**src/rtl/pulse_stretch.sv**
```systemverilog
// Multi-channel pulse stretcher: each single-cycle event becomes a fixed-length
// level, with optional retrigger, post-pulse holdoff and a sticky overrun flag.

module pulse_stretch_ch #(
  parameter int STRETCH_CYCLES = 25000000,
  parameter int HOLDOFF_CYCLES = 0,
  parameter int RETRIGGER      = 1,
  parameter int CNT_W          = 25
) (
  input  logic clk,
  input  logic reset,
  input  logic pulse,
  input  logic clr,
  output logic level_q,
  output logic ovr_q,
  output logic busy_d
);
  typedef enum logic [1:0] {IDLE, ACTIVE, HOLDOFF} state_t;

  localparam logic [CNT_W-1:0] S_LD = CNT_W'(STRETCH_CYCLES - 1);
  localparam logic [CNT_W-1:0] H_LD = CNT_W'((HOLDOFF_CYCLES > 0) ? HOLDOFF_CYCLES - 1 : 0);

  state_t           state_q, state_d;
  logic [CNT_W-1:0] cnt_q, cnt_d;
  logic             set_ovr, level_d, ovr_d;

  always_comb begin
    state_d = state_q;
    cnt_d   = cnt_q;
    set_ovr = 1'b0;
    case (state_q)
      IDLE: begin
        if (pulse) begin
          state_d = ACTIVE;
          cnt_d   = S_LD;
        end
      end
      ACTIVE: begin
        // A retrigger on the last high cycle beats the exit, so no glitch.
        if (pulse && (RETRIGGER != 0)) begin
          cnt_d = S_LD;
        end else begin
          set_ovr = pulse;
          if (cnt_q != '0) begin
            cnt_d = cnt_q - 1'b1;
          end else if (HOLDOFF_CYCLES > 0) begin
            state_d = HOLDOFF;
            cnt_d   = H_LD;
          end else begin
            state_d = IDLE;
          end
        end
      end
      HOLDOFF: begin
        set_ovr = pulse;
        if (cnt_q != '0) cnt_d = cnt_q - 1'b1;
        else             state_d = IDLE;
      end
      default: begin
        state_d = IDLE;
        cnt_d   = '0;
      end
    endcase
    level_d = (state_d == ACTIVE);
    busy_d  = (state_d != IDLE);
    ovr_d   = set_ovr | (ovr_q & ~clr);
  end

  always_ff @(posedge clk) begin
    if (reset) begin
      state_q <= IDLE;
      cnt_q   <= '0;
      level_q <= 1'b0;
      ovr_q   <= 1'b0;
    end else begin
      state_q <= state_d;
      cnt_q   <= cnt_d;
      level_q <= level_d;
      ovr_q   <= ovr_d;
    end
  end
endmodule

module pulse_stretch #(
  parameter int WIDTH          = 4,
  parameter int STRETCH_CYCLES = 25000000,
  parameter int HOLDOFF_CYCLES = 0,
  parameter int RETRIGGER      = 1,
  parameter int CNT_W          = 25
) (
  input  logic             clk,
  input  logic             reset,
  input  logic [WIDTH-1:0] pulse_in,
  input  logic [WIDTH-1:0] clr_overrun,
  output logic [WIDTH-1:0] level_out,
  output logic             busy,
  output logic [WIDTH-1:0] overrun
);
  logic [WIDTH-1:0] ch_busy_d;
  logic             busy_q, busy_d;

  for (genvar g = 0; g < WIDTH; g++) begin : g_ch
    pulse_stretch_ch #(
      .STRETCH_CYCLES(STRETCH_CYCLES),
      .HOLDOFF_CYCLES(HOLDOFF_CYCLES),
      .RETRIGGER     (RETRIGGER),
      .CNT_W         (CNT_W)
    ) u_ch (
      .clk    (clk),
      .reset  (reset),
      .pulse  (pulse_in[g]),
      .clr    (clr_overrun[g]),
      .level_q(level_out[g]),
      .ovr_q  (overrun[g]),
      .busy_d (ch_busy_d[g])
    );
  end

  always_comb busy_d = |ch_busy_d;

  always_ff @(posedge clk) begin
    if (reset) busy_q <= 1'b0;
    else       busy_q <= busy_d;
  end

  assign busy = busy_q;
endmodule
```
**config.mk**
```make
export PLATFORM = ihp-sg13g2
export DESIGN_NAME = pulse_stretch
export DESIGN_NICKNAME = d
export VERILOG_FILES = /design/src/rtl/pulse_stretch.sv
export SDC_FILE = /design/constraint.sdc
export NUM_CORES = 1
export LEC_CHECK = 0
export BUFFER_PORTS_ARGS = -buffer_cell sg13g2_buf_2
export CORE_MARGIN = 20
export CORE_UTILIZATION = 55
export CTS_CLUSTER_SIZE = 5
export DETAILED_ROUTE_END_ITERATION = 10
export PLACE_DENSITY = 0.86
export SYNTH_ARGS = -nofsm -noshare
export SYNTH_HDL_FRONTEND = slang
export SYNTH_SLANG_ARGS = --single-unit
```
**constraint.sdc**
```tcl
create_clock -name clk -period 3.2 [get_ports clk]
set_clock_uncertainty 0.15 [all_clocks]
set_input_delay 0.64 -clock clk [delete_from_list [all_inputs] [get_ports clk]]
set_output_delay 0.64 -clock clk [all_outputs]
set_load 0.05 [all_outputs]
```
==> metrics.yaml, run 1 <==
status:
  status: "finished, violations left"
  violations: "fanout limit"
setup_path:
  worst_setup_path_start_kind: "flop"
  cp_max_fo: 8
  critical_path_class: "flop to flop"
  cp_common_cell: "buf_1"
  worstReg2RegStart: "g_ch[2].u_ch.cnt_q[0]"
  critPathMaxStageDelay_ns: 0.28
  cp_cell_sequence: "nor4_1, nand3b_1, nor4_1, buf_1, nor2_2, buf_1, buf_1, nor3_1, a21oi_1"
  end_kind: "flop"
  crit_start: "g_ch[2].u_ch.cnt_q[0]"
  required_ns: 3.29
  slowest_stage: "nor4_1"
  r2r-end: "busy"
  arrival_ns: 2.15
  reg2reg_depth: 9
  r2r_setup_slack_ns: 1.14
finish:
  num_antenna_cells: 0
  post_route_cells_drive_above_1_share: 0.0783
  final_util: 0.678
  layout.nets: 968
  final_cell_mix: "dfrbpq_1 (113), tiehi (113), nor2_1 (101), a21oi_1 (96), nor3_1 (68)"
  syn2layout_area_growth_pct: 20.1
sta:
  slew_violations: 0
  final.setup.tns_ns: 0
  fin_crit_sh: 0.644
  whs_ns: 0.153
  setup_slack_ns: 1.14
  rsz0062_at_grt: "false"
  layout_min_cycle_time_ns: 2.06
  fmax_ghz: 0.485
  slew_headroom: 0.826
  finalHoldViolCount: 0
  worst_pin_slew_ns: 0.437
  drv_fanout: 1
  setup_viol: 0
place:
  numPortBuffers: 18
  place_ws_ns: 1.19
  dp_hpwl_um: 15600
  gp_congestion: 0.458
floorplan:
  die_area_mm2: 0.0350
  die_w_um: 187
  std_cell_rows: 38
  die_h_um: 187
  ios: 19
  taps: 0
  start_util: 0.564
  core_mm2: 0.0211
clocking:
  post_cts_resized: 0
  cts-root-buf: "buf_8"
  postCtsHoldBufs: 0
  htree_levels: 5
  worstSkewPairLatency_ns: 0.37
  clockBufferDepth: 3
  cts_setup_buffers: 0
  clkSinkCount: 113
  tritoncts: "built"
  cts-buffers-inserted: 49
  clk_pin_slew_ns: 0.02
drt:
  drc: 0
  metal2_length_um: 11700
  drt_iter0_drc: 413
  num_vias: 6200
  wl_metal3_um: 8940
  vias_per_cell: 6.39
  metal4_length_um: 1270
  wl_per_cell_um: 22.5
  dr.pass1.iters: 5
  ant_nets: 0
  finalWirelength_um: 21900
global_route:
  track_usage: 0.0883
  grt_pass1_wl_um: 36600
  overflow: 0
  antenna_found_initial: 0
  grt_pass1_vias: 6140
  grt_max_degree: 17
worst_hold_path:
  hp-start: "g_ch[0].u_ch.cnt_q[7]"
  min_path_cells: 2
  min_to: "g_ch[0].u_ch.cnt_q[7]"
  hp-class: "flop to flop"
pwr:
  powerDensity_mw_per_mm2: 306
  finalPower_mw: 4.38
  p_leak_nw: 510
  irDropWorstVdd_v: 0.00658
synthesis:
  ys.flop_type: "dfrbpq_1"
  synthTopCellsByArea: "dfrbpq_1 (47%), a21oi_1 (7.3%), nor2_1 (6.2%), nor3_1 (5.2%), o21ai_1 (4.0%)"
  synth_largest_area_cell: "dfrbpq_1"
  netlist_area_mm2: 0.0119
  synth.yosys.seq_area_share: 0.465
  synth_seq_cells: 113
  synth.top_cell.area_share: 0.465
  synthCells: 796
  synth.avg_cell_area_um2: 15.0
  yosysUniqueCellTypes: 33
  yosys_warnings: 1
job:
  maxCapViolCount: 0
[layout make-up]
type	count	area (um^2)
clock buffer	49	1500
clock inverter	15	81.6
fill	1013	6800
inverter	22	120
multi-input combinational	598	5760
sequential	113	5540
tie	113	820
timing repair buffer	61	475
[metrics by stage]
step / std cells / instance area, um^2
after floorplan: 908 / 12700
after global placement: 907 / 12700
after detailed placement: 907 / 12700
after CTS: 971 / 14300
after global routing: 971 / 14300
final: 971 / 14300
[where the power goes]
group | internal, mW | switching [mW]
clock | 1.49 | 0.570
combinational | 0.0976 | 0.182
sequential | 1.99 | 0.0464
total | 3.58 | 0.799
[cell usage after synthesis, types with 19 or more instances]
cell and count:
nand2b_1 20, dfrbpq_1 113, nor4_1 26, nand2_1 48
nor2b_1 30, nor3_1 68, a221oi_1 26, inv_1 22
a21oi_1 96, o21ai_1 53, buf_1 54, nand3_1 19
nor2_1 101
[worst max-delay path by stage]
| stage | to | slack (ns) | depth (start not counted) |
|---|---|---|---|
| 6_report | busy | 1.14 | 9 |
| 5_1_grt | busy | 0.98 | 9 |
| 4_1_cts | busy | 1.18 | 9 |
| 3_5_place_dp | busy | 1.19 | 9 |
| 3_3_place_gp | busy | 1.25 | 7 |
| 2_1_floorplan | g_ch[1].u_ch.cnt_q[10] | 1.47 | 7 |
[routing by layer]
layer,global-route usage,vias to the layer above,share of wire
Metal1,-,3137,-
Metal2,0.235,2819,0.53
Metal3,0.129,242,0.41
Metal4,0.000648,2,0.058
Metal5,0,-,0.000091
[critical path: cells and delay by family (launching register included)]
kind            cells  cell delay (ns)
flops               1             0.20
buf+inv             3             0.55
simple gates        5             0.96
compound gates      1             0.08
[flip-flops by register name, indices dropped and copies added, names as in the netlist]
| register | cells |
|---|---|
| g_ch.u_ch.cnt_q | 100 |
| g_ch.u_ch.state_q | 5 |
| g_ch.u_ch.ovr_q | 4 |
| g_ch.u_ch.level_q | 3 |
| busy | 1 |
[kinds of logic after synthesis]
group	count (synthesis)	share of synthesized area
flip-flops	113	0.465
XOR/XNOR	23	0.0280
AND/OR/NAND/NOR	375	0.284
buffers and inverters	84	0.0505
other	1	0.000610
AO/OA/AOI/OAI	197	0.167
multiplexers	3	0.00457
No activity file was read; power rests on OpenSTA's default activity.
==> run 2: changes to the inputs <==
- clock period: 3.2 -> 1.9 ns (I/O delays scaled with it)
==> run 2 against run 1 <==
The run still ends with fanout limit unresolved. Sequential power rose by 68%. Non-clock buffer count rose by 21. Die area did not move. Critical path depth fell by 2. Utilization rose by 0.82 points. Largest cell class unchanged. Highest routed layer unchanged.
==> metrics.yaml, run 2 (synthesis results as in run 1) <==
drt:
  metal4_length_um: 1210
  drc: 0
  wl_per_cell_um: 22.2
  wl_metal3_um: 8980
  vias_per_cell: 6.36
  dr.pass1.iters: 5
  drt_iter0_drc: 493
  num_vias: 6310
  ant_nets: 0
  top_layer_used: "Metal5"
  metal2_length_um: 11700
  finalWirelength_um: 22000
sta:
  finalHoldViolCount: 0
  rsz0062_at_grt: "false"
  fin_crit_sh: 0.933
  final.setup.tns_ns: 0
  setup_slack_ns: 0.127
  drv_fanout: 1
  setup_viol: 0
  layout_min_cycle_time_ns: 1.77
  slew_headroom: 0.859
  whs_ns: 0.0697
  slew_violations: 0
  worst_pin_slew_ns: 0.353
  fmax_ghz: 0.564
setup_path:
  worstReg2RegStart: "g_ch[2].u_ch.cnt_q[1]"
  end_kind: "flop"
  worst_setup_path_start_kind: "flop"
  cp_cell_sequence: "nor4_1, nand3b_1, buf_1, or3_1, nor3_1, nand2b_1, a221oi_1"
  r2r-end: "g_ch[2].u_ch.cnt_q[18]"
  path_depth: 7
  required_ns: 1.97
  crit_start: "g_ch[2].u_ch.cnt_q[1]"
  reg2reg_depth: 7
  crit_family: "simple AND/OR/NAND/NOR gates"
  arrival_ns: 1.84
  setup.worst_path.end: "g_ch[2].u_ch.cnt_q[18]"
  slowest_stage: "or3_1"
  r2r_setup_slack_ns: 0.13
  critical_path_class: "flop to flop"
  cp_max_fo: 8
  worst-path-buf-inv: 1
  critPathMaxStageDelay_ns: 0.24
place:
  numPortBuffers: 18
  dp.cells: 927
  place_ws_ns: 0.156
  dp_hpwl_um: 15600
  gp_congestion: 0.454
  placed_cell_area_mm2: 0.0129
finish:
  final_cell_mix: "dfrbpq_1 (113), tiehi (113), nor2_1 (101), a21oi_1 (96), nor3_1 (68)"
  largest_register: "g_ch.u_ch.cnt_q"
  syn2layout_area_growth_pct: 21.6
  instances_no_fill: 992
  multi_input_area_mm2: 0.00576
  regArea_mm2: 0.00554
  final_util: 0.686
  reg_top3: "g_ch.u_ch.cnt_q (100), g_ch.u_ch.state_q (5), g_ch.u_ch.ovr_q (4)"
  final_area_mm2: 0.0145
  num-fill-cells: 990
  num_antenna_cells: 0
  layout.nets: 989
  largest_register_ffs: 100
  post_route_cells_drive_above_1_share: 0.0817
clocking:
  cts-root-buf: "buf_8"
  clk_pin_slew_ns: 0.02
  worstSkewPairLatency_ns: 0.37
  htree_levels: 5
  clkSinkCount: 113
  postCtsHoldBufs: 0
  clockBufferDepth: 3
  tritoncts: "built"
  cts-buffers-inserted: 49
global_route:
  grt_pass1_wl_um: 36000
  overflow: 0
  grt_max_degree: 17
  track_usage: 0.0864
  antenna_found_initial: 0
  grt_pass1_vias: 6067
floorplan:
  core_mm2: 0.0211
  taps: 0
  die_area_mm2: 0.0350
  start_util: 0.564
  die_w_um: 187
  ios: 19
  die_h_um: 187
  std_cell_rows: 38
status:
  violations: "fanout limit"
  status: "finished, violations left"
pwr:
  finalPower_mw: 7.41
  powerDensity_mw_per_mm2: 512
  irDropWorstVdd_v: 0.00676
  p_leak_nw: 509
worst_hold_path:
  hp-class: "input port to flop"
job:
  maxCapViolCount: 0
run 2: layout make-up:
cell class | count | share of cell area
inverters | 22 | 0.00828
clock inverters | 15 | 0.00564
tie cells | 113 | 0.0567
repair buffers | 82 | 0.0448
multi-input cells | 598 | 0.398
flip-flops and latches | 113 | 0.383
clock buffers | 49 | 0.104
run 2: worst reg2reg max path, stage delays in order, from the launching register on:
cell	delay (ns)
dfrbpq_1	0.21
nor4_1	0.21
nand3b_1	0.17
buf_1	0.19
or3_1	0.24
nor3_1	0.22
nand2b_1	0.10
a221oi_1	0.14
run 2: power by group:
group	internal, mW	switching (mW)
Clock	2.51	0.978
Sequential	3.35	0.0782
Combinational	0.174	0.312
run 2: per-layer routing:
metal | up-vias | global-route usage
Metal1 | 3171 | -
Metal2 | 2879 | 0.231
Metal3 | 252 | 0.125
Metal4 | 8 | 0.00233
Metal5 | - | 0
run 2: repair_timing:
item | CTS | global route
endpoints found under the setup margin | 0 | 8
setup buffers | 0 | 1
gates resized for setup | 0 | 0
run 2: how the worst min path moves through the flow:
stage	startpoint	to	slack (ns)	depth (start not counted)
2_1_floorplan	g_ch[3].u_ch.cnt_q[17]	g_ch[3].u_ch.cnt_q[17]	0.13	2
3_3_place_gp	g_ch[0].u_ch.cnt_q[14]	g_ch[0].u_ch.cnt_q[14]	0.14	2
5_1_grt	clr_overrun[0]	g_ch[0].u_ch.ovr_q	0.05	3
3_5_place_dp	g_ch[0].u_ch.cnt_q[14]	g_ch[0].u_ch.cnt_q[14]	0.15	2
6_report	pulse_in[1]	g_ch[1].u_ch.level_q	0.07	3
4_1_cts	pulse_in[1]	g_ch[1].u_ch.level_q	0.05	3
==> run 3: changes to the inputs <==
- PLACE_DENSITY: 0.86 -> not set
- PLACE_DENSITY_LB_ADDON: not set -> 0.1
==> run 3 against run 2 <==
The run still ends with fanout limit unresolved. Wire length fell by 2.8%. Sequential power barely moved. Final cell count did not move. Flip-flop and latch count did not move. First-iteration DRC count fell by 28%. Register-to-register slack improved by 0.04 ns. Fmax rose by 2.2%. Setup slack improved by 0.038 ns. Cell area barely moved. Worst hold slack improved by 0.0016 ns. Count of clock-buffer cells in the layout did not move. Critical path type unchanged.
==> metrics.yaml, run 3 (synthesis results as in run 1) <==
status:
  status: "finished, violations left"
  violations: "fanout limit"
setup_path:
  slowest_stage: "or3_1"
  r2r_setup_slack_ns: 0.17
  end_kind: "flop"
  cp_cell_sequence: "nor4_1, nand3b_1, buf_1, or3_1, nor3_1, nand2b_1, a221oi_1"
  cp_max_fo: 8
  crit_family: "simple AND/OR/NAND/NOR gates"
  critical_path_class: "flop to flop"
  arrival_ns: 1.81
  worst_setup_path_start_kind: "flop"
  critPathMaxStageDelay_ns: 0.25
  crit_start: "g_ch[2].u_ch.cnt_q[0]"
  worst-path-buf-inv: 1
  required_ns: 1.97
  r2r-end: "g_ch[2].u_ch.cnt_q[18]"
  reg2reg_depth: 7
  worstReg2RegStart: "g_ch[2].u_ch.cnt_q[0]"
clocking:
  postCtsHoldBufs: 0
  tritoncts: "built"
  clk_pin_slew_ns: 0.02
  cts-buffers-inserted: 49
  clkSinkCount: 113
  clockBufferDepth: 3
  htree_levels: 5
  worstSkewPairLatency_ns: 0.37
  cts-root-buf: "buf_8"
  post_cts_resized: 0
sta:
  whs_ns: 0.0712
  rsz0062_at_grt: "false"
  slew_headroom: 0.866
  setup_viol: 0
  fmax_ghz: 0.577
  fin_crit_sh: 0.913
  final.setup.tns_ns: 0
  drv_fanout: 1
  worst_pin_slew_ns: 0.337
  layout_min_cycle_time_ns: 1.73
  slew_violations: 0
  setup_slack_ns: 0.165
  finalHoldViolCount: 0
pwr:
  p_leak_nw: 501
  finalPower_mw: 7.39
  powerDensity_mw_per_mm2: 511
  irDropWorstVdd_v: 0.0118
drt:
  num_vias: 6179
  dr.pass1.iters: 4
  drt_iter0_drc: 356
  drc: 0
  wl_per_cell_um: 21.6
  ant_nets: 0
  finalWirelength_um: 21400
  vias_per_cell: 6.23
place:
  dp_hpwl_um: 15700
  gp_congestion: 0.472
  numPortBuffers: 18
  place_ws_ns: 0.170
  placed_cell_area_mm2: 0.0129
job:
  maxCapViolCount: 0
floorplan:
  taps: 0
  start_util: 0.564
  die_w_um: 187
  ios: 19
  std_cell_rows: 38
  die_h_um: 187
  core_mm2: 0.0211
  die_area_mm2: 0.0350
finish:
  syn2layout_area_growth_pct: 21.5
  final_area_mm2: 0.0145
  num_antenna_cells: 0
  largest_register: "g_ch.u_ch.cnt_q"
  final_cell_mix: "dfrbpq_1 (113), tiehi (113), nor2_1 (101), a21oi_1 (96), nor3_1 (68)"
  reg_top3: "g_ch.u_ch.cnt_q (100), g_ch.u_ch.state_q (5), g_ch.u_ch.ovr_q (4)"
  layout.nets: 989
  post_route_cells_drive_above_1_share: 0.0857
  largest_register_ffs: 100
global_route:
  grt_max_degree: 17
  grt_pass1_wl_um: 36100
  track_usage: 0.0864
  antenna_found_initial: 0
  overflow: 0
  grt_pass1_vias: 6078
worst_hold_path:
  min_path_cells: 3
  min_to: "g_ch[3].u_ch.ovr_q"
  hp-start: "clr_overrun[3]"
  hp-class: "input port to flop"
-- run 3: area by class of cell --
class	instances	area (um^2)
Clock buffer	49	1500
Clock inverter	15	81.6
Timing Repair Buffer	82	644
Sequential cell	113	5540
Multi-Input combinational cell	598	5760
Fill cell	1017	6630
Inverter	22	120
Tie cell	113	820
-- run 3: worst reg2reg max path: stages (launching register included) --
cell and delay (ns):
dfrbpq_1 0.21, nor4_1 0.21, nand3b_1 0.16, buf_1 0.18, or3_1 0.25, nor3_1 0.21, nand2b_1 0.10, a221oi_1 0.13
-- run 3: layer usage --
metal   vias to the layer above  global-route usage  routed length, um
Metal1                     3173                   -                  -
Metal5                        -                   0                 34
Metal2                     2819               0.221              11300
Metal3                      183               0.133               9220
Metal4                        4             0.00104                849
-- run 3: per-stage QoR --
stage           util  std cells
2_1_floorplan      -        908
3_3_place_gp   0.610        927
3_5_place_dp   0.610        927
5_1_grt        0.686        992
4_1_cts        0.685        991
6_report       0.686        992
-- run 3: repair_timing --
action | CTS | global route
setup buffers | 0 | 1
endpoints found under the hold margin | 0 | 0
setup endpoints to repair | 0 | 2
-- run 3: worst max path at each step --
| stage | to | slack [ns] | depth (start not counted) |
|---|---|---|---|
| floorplan | g_ch[1].u_ch.cnt_q[3] | 0.32 | 8 |
| global route | g_ch[0].u_ch.cnt_q[1] | 0.02 | 7 |
| global placement | g_ch[0].u_ch.cnt_q[1] | 0.21 | 7 |
| detailed placement | g_ch[0].u_ch.cnt_q[1] | 0.17 | 7 |
| finish | g_ch[2].u_ch.cnt_q[18] | 0.17 | 7 |
| CTS | g_ch[0].u_ch.cnt_q[1] | 0.16 | 7 |
-- run 3: power breakdown --
group	switching, mW	total (mW)	internal, mW
registers	0.0775	3.43	3.35
clock network	0.965	3.48	2.51
logic	0.303	0.477	0.174
total	1.35	7.39	6.04
